File: src/rtl/de_stage_hz_if.sv
// FE/AGEX/MEM/WB facing bundle of the RV32I decode stage and its DE pipeline latch.
// Optional forwarding signals exist only when DE_FWD_EN is defined.
interface de_stage_hz_if #(
  parameter int DBITS     = 32,
  parameter int REGNOBITS = 5
);
  logic                 fe_valid_i;
  logic [31:0]          fe_inst_i;
  logic [DBITS-1:0]     fe_pc_i;
  logic                 de_stall_o;
  logic                 de_flush_i;
  logic                 agex_we_i;
  logic [REGNOBITS-1:0] agex_rd_i;
  logic                 mem_we_i;
  logic [REGNOBITS-1:0] mem_rd_i;
  logic                 wb_we_i;
  logic [REGNOBITS-1:0] wb_rd_i;
  logic [DBITS-1:0]     wb_data_i;
`ifdef DE_FWD_EN
  logic                 agex_fwd_ok_i;
  logic [DBITS-1:0]     agex_fwd_data_i;
  logic [DBITS-1:0]     mem_fwd_data_i;
`endif
  logic                 de_valid_o;
  logic [31:0]          de_inst_o;
  logic [DBITS-1:0]     de_pc_o;
  logic [6:0]           de_op_o;
  logic [2:0]           de_f3_o;
  logic [6:0]           de_f7_o;
  logic [DBITS-1:0]     de_rs1val_o;
  logic [DBITS-1:0]     de_rs2val_o;
  logic [DBITS-1:0]     de_imm_o;
  logic                 de_is_br_o;
  logic                 de_is_jmp_o;
  logic                 de_rd_mem_o;
  logic                 de_wr_mem_o;
  logic                 de_wr_reg_o;
  logic [REGNOBITS-1:0] de_wregno_o;
  logic                 de_illegal_o;

  modport slave (
`ifdef DE_FWD_EN
    input  agex_fwd_ok_i, agex_fwd_data_i, mem_fwd_data_i,
`endif
    input  fe_valid_i, fe_inst_i, fe_pc_i, de_flush_i,
    input  agex_we_i, agex_rd_i, mem_we_i, mem_rd_i,
    input  wb_we_i, wb_rd_i, wb_data_i,
    output de_stall_o,
    output de_valid_o, de_inst_o, de_pc_o, de_op_o, de_f3_o, de_f7_o,
    output de_rs1val_o, de_rs2val_o, de_imm_o,
    output de_is_br_o, de_is_jmp_o, de_rd_mem_o, de_wr_mem_o, de_wr_reg_o,
    output de_wregno_o, de_illegal_o
  );

  modport master (
`ifdef DE_FWD_EN
    output agex_fwd_ok_i, agex_fwd_data_i, mem_fwd_data_i,
`endif
    output fe_valid_i, fe_inst_i, fe_pc_i, de_flush_i,
    output agex_we_i, agex_rd_i, mem_we_i, mem_rd_i,
    output wb_we_i, wb_rd_i, wb_data_i,
    input  de_stall_o,
    input  de_valid_o, de_inst_o, de_pc_o, de_op_o, de_f3_o, de_f7_o,
    input  de_rs1val_o, de_rs2val_o, de_imm_o,
    input  de_is_br_o, de_is_jmp_o, de_rd_mem_o, de_wr_mem_o, de_wr_reg_o,
    input  de_wregno_o, de_illegal_o
  );
endinterface

File: src/rtl/de_stage_hz.sv
// RV32I decode stage: decode, register file with WB bypass, RAW hazard stall, DE latch.
// Define DE_FWD_EN to add AGEX/MEM operand forwarding (AGEX stalls only when not ready).
module de_stage_hz #(
  parameter int DBITS     = 32,
  parameter int REGNOBITS = 5
) (
  input  logic        clk,
  input  logic        reset,
  de_stage_hz_if.slave bus
);

  localparam int REGWORDS = 1 << REGNOBITS;

  localparam logic [6:0] OP_LUI    = 7'b0110111;
  localparam logic [6:0] OP_AUIPC  = 7'b0010111;
  localparam logic [6:0] OP_JAL    = 7'b1101111;
  localparam logic [6:0] OP_JALR   = 7'b1100111;
  localparam logic [6:0] OP_BRANCH = 7'b1100011;
  localparam logic [6:0] OP_LOAD   = 7'b0000011;
  localparam logic [6:0] OP_STORE  = 7'b0100011;
  localparam logic [6:0] OP_OPIMM  = 7'b0010011;
  localparam logic [6:0] OP_OP     = 7'b0110011;

  logic [DBITS-1:0]     regs [REGWORDS];

  logic [31:0]          inst;
  logic [6:0]           op;
  logic [REGNOBITS-1:0] rd_idx;
  logic [REGNOBITS-1:0] rs_idx [2];
  logic                 rs_used [2];
  logic [DBITS-1:0]     src_val [2];
  logic                 agex_hit [2];
  logic                 mem_hit [2];

  logic [31:0]          imm32;
  logic [DBITS-1:0]     imm_ext;
  logic                 is_br, is_jmp, rd_mem, wr_mem, wr_reg_raw, wr_reg, illegal;
  logic                 hazard;

  assign inst      = bus.fe_inst_i;
  assign op        = inst[6:0];
  assign rd_idx    = inst[7 +: REGNOBITS];
  assign rs_idx[0] = inst[15 +: REGNOBITS];
  assign rs_idx[1] = inst[20 +: REGNOBITS];

  always_comb begin
    imm32      = '0;
    is_br      = 1'b0;
    is_jmp     = 1'b0;
    rd_mem     = 1'b0;
    wr_mem     = 1'b0;
    wr_reg_raw = 1'b0;
    illegal    = 1'b0;
    rs_used[0] = 1'b0;
    rs_used[1] = 1'b0;
    case (op)
      OP_LUI, OP_AUIPC: begin
        imm32      = {inst[31:12], 12'b0};
        wr_reg_raw = 1'b1;
      end
      OP_JAL: begin
        imm32      = {{11{inst[31]}}, inst[31], inst[19:12], inst[20], inst[30:21], 1'b0};
        is_jmp     = 1'b1;
        wr_reg_raw = 1'b1;
      end
      OP_JALR: begin
        imm32      = {{20{inst[31]}}, inst[31:20]};
        is_jmp     = 1'b1;
        wr_reg_raw = 1'b1;
        rs_used[0] = 1'b1;
      end
      OP_BRANCH: begin
        imm32      = {{19{inst[31]}}, inst[31], inst[7], inst[30:25], inst[11:8], 1'b0};
        is_br      = 1'b1;
        rs_used[0] = 1'b1;
        rs_used[1] = 1'b1;
      end
      OP_LOAD: begin
        imm32      = {{20{inst[31]}}, inst[31:20]};
        rd_mem     = 1'b1;
        wr_reg_raw = 1'b1;
        rs_used[0] = 1'b1;
      end
      OP_STORE: begin
        imm32      = {{20{inst[31]}}, inst[31:25], inst[11:7]};
        wr_mem     = 1'b1;
        rs_used[0] = 1'b1;
        rs_used[1] = 1'b1;
      end
      OP_OPIMM: begin
        imm32      = {{20{inst[31]}}, inst[31:20]};
        wr_reg_raw = 1'b1;
        rs_used[0] = 1'b1;
      end
      OP_OP: begin
        wr_reg_raw = 1'b1;
        rs_used[0] = 1'b1;
        rs_used[1] = 1'b1;
      end
      default: illegal = 1'b1;
    endcase
  end

  assign wr_reg  = wr_reg_raw && (rd_idx != '0);
  assign imm_ext = DBITS'(signed'(imm32));

  // Later overrides win, giving AGEX > MEM > WB > regfile; x0 always reads zero.
  always_comb begin
    for (int k = 0; k < 2; k++) begin
      agex_hit[k] = rs_used[k] && (rs_idx[k] != '0) && bus.agex_we_i && (rs_idx[k] == bus.agex_rd_i);
      mem_hit[k]  = rs_used[k] && (rs_idx[k] != '0) && bus.mem_we_i && (rs_idx[k] == bus.mem_rd_i);
      src_val[k]  = regs[rs_idx[k]];
      if (bus.wb_we_i && (bus.wb_rd_i == rs_idx[k]))
        src_val[k] = bus.wb_data_i;
`ifdef DE_FWD_EN
      if (mem_hit[k])
        src_val[k] = bus.mem_fwd_data_i;
      if (agex_hit[k] && bus.agex_fwd_ok_i)
        src_val[k] = bus.agex_fwd_data_i;
`endif
      if (rs_idx[k] == '0)
        src_val[k] = '0;
    end
  end

`ifdef DE_FWD_EN
  assign hazard = bus.fe_valid_i && ((agex_hit[0] || agex_hit[1]) && !bus.agex_fwd_ok_i);
`else
  assign hazard = bus.fe_valid_i && (agex_hit[0] || agex_hit[1] || mem_hit[0] || mem_hit[1]);
`endif

  // A flush redirects FE anyway, so holding it would only delay the redirect.
  assign bus.de_stall_o = hazard && !bus.de_flush_i;

  always_ff @(posedge clk) begin
    if (reset) begin
      for (int i = 0; i < REGWORDS; i++)
        regs[i] <= '0;
    end else if (bus.wb_we_i && (bus.wb_rd_i != '0)) begin
      regs[bus.wb_rd_i] <= bus.wb_data_i;
    end
  end

  always_ff @(posedge clk) begin
    if (reset || bus.de_flush_i || hazard || !bus.fe_valid_i) begin
      bus.de_valid_o   <= 1'b0;
      bus.de_inst_o    <= '0;
      bus.de_pc_o      <= '0;
      bus.de_op_o      <= '0;
      bus.de_f3_o      <= '0;
      bus.de_f7_o      <= '0;
      bus.de_rs1val_o  <= '0;
      bus.de_rs2val_o  <= '0;
      bus.de_imm_o     <= '0;
      bus.de_is_br_o   <= 1'b0;
      bus.de_is_jmp_o  <= 1'b0;
      bus.de_rd_mem_o  <= 1'b0;
      bus.de_wr_mem_o  <= 1'b0;
      bus.de_wr_reg_o  <= 1'b0;
      bus.de_wregno_o  <= '0;
      bus.de_illegal_o <= 1'b0;
    end else begin
      bus.de_valid_o   <= 1'b1;
      bus.de_inst_o    <= inst;
      bus.de_pc_o      <= bus.fe_pc_i;
      bus.de_op_o      <= op;
      bus.de_f3_o      <= inst[14:12];
      bus.de_f7_o      <= inst[31:25];
      bus.de_rs1val_o  <= src_val[0];
      bus.de_rs2val_o  <= src_val[1];
      bus.de_imm_o     <= imm_ext;
      bus.de_is_br_o   <= is_br;
      bus.de_is_jmp_o  <= is_jmp;
      bus.de_rd_mem_o  <= rd_mem;
      bus.de_wr_mem_o  <= wr_mem;
      bus.de_wr_reg_o  <= wr_reg;
      bus.de_wregno_o  <= wr_reg ? rd_idx : '0;
      bus.de_illegal_o <= illegal;
    end
  end

endmodule
File: src/flat_wrapper.sv
// flat-port wrapper written by rule: the top's interface ports become plain ports
module de_stage_hz_flat 
#(
  parameter int DBITS     = 32,
  parameter int REGNOBITS = 5
)
  (clk, reset, bus_fe_valid_i, bus_fe_inst_i, bus_fe_pc_i, bus_de_flush_i, bus_agex_we_i, bus_agex_rd_i, bus_mem_we_i, bus_mem_rd_i, bus_wb_we_i, bus_wb_rd_i, bus_wb_data_i, bus_de_stall_o, bus_de_valid_o, bus_de_inst_o, bus_de_pc_o, bus_de_op_o, bus_de_f3_o, bus_de_f7_o, bus_de_rs1val_o, bus_de_rs2val_o, bus_de_imm_o, bus_de_is_br_o, bus_de_is_jmp_o, bus_de_rd_mem_o, bus_de_wr_mem_o, bus_de_wr_reg_o, bus_de_wregno_o, bus_de_illegal_o);
  de_stage_hz_if #(.DBITS(DBITS), .REGNOBITS(REGNOBITS)) bus_i ();
  input  logic clk;
  input  logic reset;
  input wire logic [$bits(bus_i.fe_valid_i)-1:0] bus_fe_valid_i;
  input wire logic [$bits(bus_i.fe_inst_i)-1:0] bus_fe_inst_i;
  input wire logic [$bits(bus_i.fe_pc_i)-1:0] bus_fe_pc_i;
  input wire logic [$bits(bus_i.de_flush_i)-1:0] bus_de_flush_i;
  input wire logic [$bits(bus_i.agex_we_i)-1:0] bus_agex_we_i;
  input wire logic [$bits(bus_i.agex_rd_i)-1:0] bus_agex_rd_i;
  input wire logic [$bits(bus_i.mem_we_i)-1:0] bus_mem_we_i;
  input wire logic [$bits(bus_i.mem_rd_i)-1:0] bus_mem_rd_i;
  input wire logic [$bits(bus_i.wb_we_i)-1:0] bus_wb_we_i;
  input wire logic [$bits(bus_i.wb_rd_i)-1:0] bus_wb_rd_i;
  input wire logic [$bits(bus_i.wb_data_i)-1:0] bus_wb_data_i;
  output wire logic [$bits(bus_i.de_stall_o)-1:0] bus_de_stall_o;
  output wire logic [$bits(bus_i.de_valid_o)-1:0] bus_de_valid_o;
  output wire logic [$bits(bus_i.de_inst_o)-1:0] bus_de_inst_o;
  output wire logic [$bits(bus_i.de_pc_o)-1:0] bus_de_pc_o;
  output wire logic [$bits(bus_i.de_op_o)-1:0] bus_de_op_o;
  output wire logic [$bits(bus_i.de_f3_o)-1:0] bus_de_f3_o;
  output wire logic [$bits(bus_i.de_f7_o)-1:0] bus_de_f7_o;
  output wire logic [$bits(bus_i.de_rs1val_o)-1:0] bus_de_rs1val_o;
  output wire logic [$bits(bus_i.de_rs2val_o)-1:0] bus_de_rs2val_o;
  output wire logic [$bits(bus_i.de_imm_o)-1:0] bus_de_imm_o;
  output wire logic [$bits(bus_i.de_is_br_o)-1:0] bus_de_is_br_o;
  output wire logic [$bits(bus_i.de_is_jmp_o)-1:0] bus_de_is_jmp_o;
  output wire logic [$bits(bus_i.de_rd_mem_o)-1:0] bus_de_rd_mem_o;
  output wire logic [$bits(bus_i.de_wr_mem_o)-1:0] bus_de_wr_mem_o;
  output wire logic [$bits(bus_i.de_wr_reg_o)-1:0] bus_de_wr_reg_o;
  output wire logic [$bits(bus_i.de_wregno_o)-1:0] bus_de_wregno_o;
  output wire logic [$bits(bus_i.de_illegal_o)-1:0] bus_de_illegal_o;
  assign bus_i.fe_valid_i = bus_fe_valid_i;
  assign bus_i.fe_inst_i = bus_fe_inst_i;
  assign bus_i.fe_pc_i = bus_fe_pc_i;
  assign bus_i.de_flush_i = bus_de_flush_i;
  assign bus_i.agex_we_i = bus_agex_we_i;
  assign bus_i.agex_rd_i = bus_agex_rd_i;
  assign bus_i.mem_we_i = bus_mem_we_i;
  assign bus_i.mem_rd_i = bus_mem_rd_i;
  assign bus_i.wb_we_i = bus_wb_we_i;
  assign bus_i.wb_rd_i = bus_wb_rd_i;
  assign bus_i.wb_data_i = bus_wb_data_i;
  assign bus_de_stall_o = bus_i.de_stall_o;
  assign bus_de_valid_o = bus_i.de_valid_o;
  assign bus_de_inst_o = bus_i.de_inst_o;
  assign bus_de_pc_o = bus_i.de_pc_o;
  assign bus_de_op_o = bus_i.de_op_o;
  assign bus_de_f3_o = bus_i.de_f3_o;
  assign bus_de_f7_o = bus_i.de_f7_o;
  assign bus_de_rs1val_o = bus_i.de_rs1val_o;
  assign bus_de_rs2val_o = bus_i.de_rs2val_o;
  assign bus_de_imm_o = bus_i.de_imm_o;
  assign bus_de_is_br_o = bus_i.de_is_br_o;
  assign bus_de_is_jmp_o = bus_i.de_is_jmp_o;
  assign bus_de_rd_mem_o = bus_i.de_rd_mem_o;
  assign bus_de_wr_mem_o = bus_i.de_wr_mem_o;
  assign bus_de_wr_reg_o = bus_i.de_wr_reg_o;
  assign bus_de_wregno_o = bus_i.de_wregno_o;
  assign bus_de_illegal_o = bus_i.de_illegal_o;
  de_stage_hz #(.DBITS(DBITS), .REGNOBITS(REGNOBITS)) u_core (.clk(clk), .reset(reset), .bus(bus_i));
endmodule
File: config.mk
export PLATFORM = asap7
export DESIGN_NAME = de_stage_hz_flat
export DESIGN_NICKNAME = d
export VERILOG_FILES = /design/src/rtl/de_stage_hz_if.sv /design/src/rtl/de_stage_hz.sv /design/src/flat_wrapper.sv
export SDC_FILE = /design/constraint.sdc
export NUM_CORES = 2
export LEC_CHECK = 0
export BUFFER_PORTS_ARGS = -buffer_cell BUFx2_ASAP7_75t_R
export CAP_MARGIN = 20
export CORE_MARGIN = 1.5
export CORE_UTILIZATION = 67
export CORNER = TC
export CTS_CLUSTER_DIAMETER = 30
export CTS_CLUSTER_SIZE = 8
export DETAILED_ROUTE_END_ITERATION = 8
export PLACE_DENSITY = 0.95
export REMOVE_ABC_BUFFERS = 1
export SLEW_MARGIN = 20
export SYNTH_ARGS = -nofsm -noshare
export SYNTH_HDL_FRONTEND = slang
export SYNTH_SLANG_ARGS = --single-unit
File: constraint.sdc
# times in ps, capacitances in fF
create_clock -name clk -period 515 [get_ports clk]
set_input_delay 25.75 -clock clk [delete_from_list [all_inputs] [get_ports clk]]
set_output_delay 25.75 -clock clk [all_outputs]
set_load 3 [all_outputs]
==> metrics.md <==
| Metric | Value |
|---|---|
| Slowest cell delay on critical path | ~75 ps |
| Post-layout power | between 7 and 8 mW |
| Synth warnings | 1 |
| First-pass GRT wire length | 45,700 microns |
| CTS tree | built |
| Crit Reg-Reg Endpoint | u_core.bus.de_rs1val_o[7]$_SDFF_PP0_ |
| Post-Synthesis Mean Instance Area | 0.124 sq um |
| Worst IR drop on VDD | around 5.5 mV |
| Unique masters post-synth | 44 |
| Die Outline Area | 0.00169 sq mm |
| Least setup slack across all paths after layout | 76.4 ps |
| Setup skew after layout | around 15 ps |
| Primary flip-flop cell chosen by synthesis mapping | DFFHQNx1 |
| Routing usage on M3 | 0.431 |
| Most common cell after layout, fill and taps aside | DFFHQNx1 |
| Total setup buffers inserted after CTS | 0 |
| Storage element area | ~340 sq um |
| Global Route M2 Usage | 0.428 |
| Maximum number of pins on one net before global-route repair | 198 |
| Setup violators final | 0 |
| Via count | approximately 85,000 |
| Worst Setup Path Type | primary input to register |
| Highest-count cells in the layout ignoring fill and taps | DFFHQNx1 (1,164), OA21x2 (1,066), BUFx2 (791), NAND2x1 (773), OA211x2 (742) |
| Achievable clock frequency | roughly 2300 MHz |
| Final critical delay including setup and external delays | roughly 440 ps |
| Setup slack of the worst register-to-register path | 222 ps |
| Final net count | between 8,000 and 9,000 |
| Worst hold path type | primary input to register |
| Remaining design rule violation count | 0 |
| Number of optimization iterations in the first detailed-route pass | 5 |
| Maximum net fanout on the critical path | about 100 |
| Total congestion overflow | 0 |
| Clock root cell | BUFx8 |
| Outcome | complete, no violations |
| Number of cell instances on the worst register-to-register path | 7 |
| Ports placed on the boundary | between 300 and 400 |
| Area of the core region | 0.00144 sq mm |
| Via count of the first global-routing pass | 73,562 |
| Slowest cell on the critical path | OR4x1 |
| Count of pins over their slew limit | 0 |
| Critical path startpoint category | primary input |
| Leakage power figure | roughly 1100 nW |
| Std-Cell Rows | 140 |
| Launching point of the worst reg2reg path | u_core.regs[7][7]$_SDFFCE_PN0P_ |
| Hold Violations, Final | 0 |
| Power density over cell area | about 7000 mW/mm^2 |
| Final period utilization | 0.852 |
| Fraction of layout instances using a drive strength above 1 | 0.429 |
| Busiest layer in global routing | M3 |
| Count of antenna-violating nets left after detailed routing | 0 |
| Die Y | slightly above 40 microns |
| Sequential element share of the synthesized area | 0.350 |
| Total Wirelength | about 33,000 microns |
| Total of max-cap violations | 0 |
| Clk slew on worst S/H paths | 10 ps |
| Bufs on Longest Clock Path | 3 |
| Critical path endpoint category | register |
| Hold-critical path endpoint | u_core.bus.de_rs1val_o[27]$_SDFF_PP0_ |
| FF+latch count, synth | between 1,000 and 1,500 |
| Number of levels in the clock H-tree | 4 |
| Actual slew at the worst max-slew pin | between 300 and 400 ps |
| Required time worst endpoint | around 610 ps |
| WP data arrival | approximately 540 ps |
| Synthesized netlist cell count | 7,812 |
| Setup repair after global routing missed its margin | no |
| Placement Setup Slack | between 60 and 70 ps |
| Latest clock arrival within the worst-skew pair | about 130 ps |
| Cts bufs inserted | between 150 and 200 |
| Number of design-rule violations left by the first detailed-router iteration | between 3,000 and 4,000 |
| Cell-by-cell trace of the critical path | BUFx8 > BUFx10 > OR4x1 > INVx1 > OA211x2 > BUFx6f > OA21x2 > AND2x2 > BUFx2 |
| Number of antenna cells inserted | 0 |
| Final-layout worst hold slack | between 5 and 6 ps |
| Total standard cell area after synthesis | roughly 970 sq um |
| P&R area growth vs syn | 8.15% |
| CTS sink count | 1,164 |
| Post-cts sizing count | 0 |
| Placer congestion estimate | between 0.6 and 0.7 |
| Hold-critical path depth | 6 |
| M4 Resource Use GR | 0.122 |
| Port-buffer cells | between 300 and 400 |
| Hold path start | bus_wb_data_i[27] |
| Initial Util | 0.675 |
| All-layer global routing usage | 0.219 |
| Total area of multi-input combinational cells | between 500 and 600 sq um |
| Worst slew slack as a fraction of its limit | 0.0381 |
| Routed length per instance | 3.86 microns |
| Via-per-instance ratio | about 10 |
| Die width | 41.1 microns |
| Number of fill cells in the layout | about 5,500 |
| HPWL reported at the end of detailed placement | approximately 18,000 microns |
| Ys async rst share | 0 |
==> critical path: cells and delay by family <==
kind                   cells  cell delay, ps
AOI/OAI and AO/OA          2              91
buffers and inverters      5             167
and+or+nand+nor            2             101
==> worst max-delay path by stage <==
stage	start	to	cells past startpoint
6_report	bus_fe_inst_i[16]	u_core.bus.de_imm_o[8]$_SDFF_PP0_	9
5_1_grt	bus_fe_inst_i[16]	u_core.bus.de_imm_o[8]$_SDFF_PP0_	9
4_1_cts	bus_fe_inst_i[21]	u_core.bus.de_rs2val_o[16]$_SDFF_PP0_	10
3_5_place_dp	bus_fe_inst_i[21]	u_core.bus.de_rs2val_o[29]$_SDFF_PP0_	9
3_3_place_gp	bus_fe_inst_i[21]	u_core.bus.de_rs2val_o[29]$_SDFF_PP0_	9
2_1_floorplan	bus_wb_rd_i[0]	u_core.regs[1][0]$_SDFFCE_PN0P_	3
==> synthesized netlist by cell type, types with 122 or more instances <==
cell type	count	area [sq um]
OA211x2	742	86.5
DFFHQNx1	1164	339
INVx1	711	31.1
BUFx3	122	10.7
BUFx2	727	53.0
AND2x2	334	29.2
NAND2x1	773	67.6
AO32x1	341	39.8
OR3x1	170	14.9
OAI21x1	706	82.3
OA21x2	1066	109
AO21x1	381	33.3
==> sequential cells by signal, summed over array words and instances (netlist names) <==
register	cells
u_core.bus.de_rs1val_o	32
u_core.bus.de_pc_o	32
u_core.bus.de_wr_mem_o	1
u_core.bus.de_imm_o	32
u_core.bus.de_illegal_o	1
u_core.bus.de_wregno_o	5
u_core.bus.de_is_br_o	1
u_core.bus.de_op_o	6
u_core.bus.de_valid_o	1
u_core.regs	992
u_core.bus.de_is_jmp_o	1
u_core.bus.de_rd_mem_o	1
u_core.bus.de_f3_o	2
u_core.bus.de_rs2val_o	32
u_core.bus.de_f7_o	6
u_core.bus.de_inst_o	18
u_core.bus.de_wr_reg_o	1
==> layer usage <==
layer	vias up	wire (microns)
M1	28094	-
M2	43041	7420
M3	11592	15000
M4	2387	7450
M5	243	2460
M6	8	331
M7	-	31
==> what timing repair did <==
| action | 4_1_cts | 5_1_grt |
|---|---|---|
| setup endpoints to repair | 0 | 0 |
| hold buffers | 490 | 0 |
| endpoints found under the hold margin | 1149 | 0 |
==> metrics by stage <==
step           instance area [sq um]  instances  setup TNS, ps   util
2_1_floorplan                    895       6902        -309062      -
3_5_place_dp                     952       7776              0  0.663
3_3_place_gp                     952       7776              0  0.663
6_report                        1050       8454              0  0.730
4_1_cts                         1050       8445              0  0.727
5_1_grt                         1050       8454              0  0.730
==> report_power, final <==
| group | switching (mW) | internal (mW) |
|---|---|---|
| combinational | 0.535 | 0.389 |
| sequential | 0.0340 | 2.77 |
| clock | 1.29 | 2.20 |
==> cell type report <==
type	instances	area share
multi-input cells	5023	0.500
flip-flops and latches	1164	0.324
repair buffers	1022	0.0821
clock buffers	164	0.0500
inverters	715	0.0302
well taps	351	0.00976
clock inverters	15	0.00463
==> kinds of logic (layout without fill, tap and decap cells) <==
| group | Yosys count | after routing | share of synthesized area |
|---|---|---|---|
| AOI/OAI and AO/OA | 3431 | 3431 | 0.392 |
| buffers and inverters | 1625 | 1916 | 0.110 |
| and+or+nand+nor | 1569 | 1569 | 0.144 |
| DFF | 1164 | 1164 | 0.350 |
| xor gates and xnor gates | 23 | 23 | 0.00383 |
No activity file was read; power rests on OpenSTA's default activity.
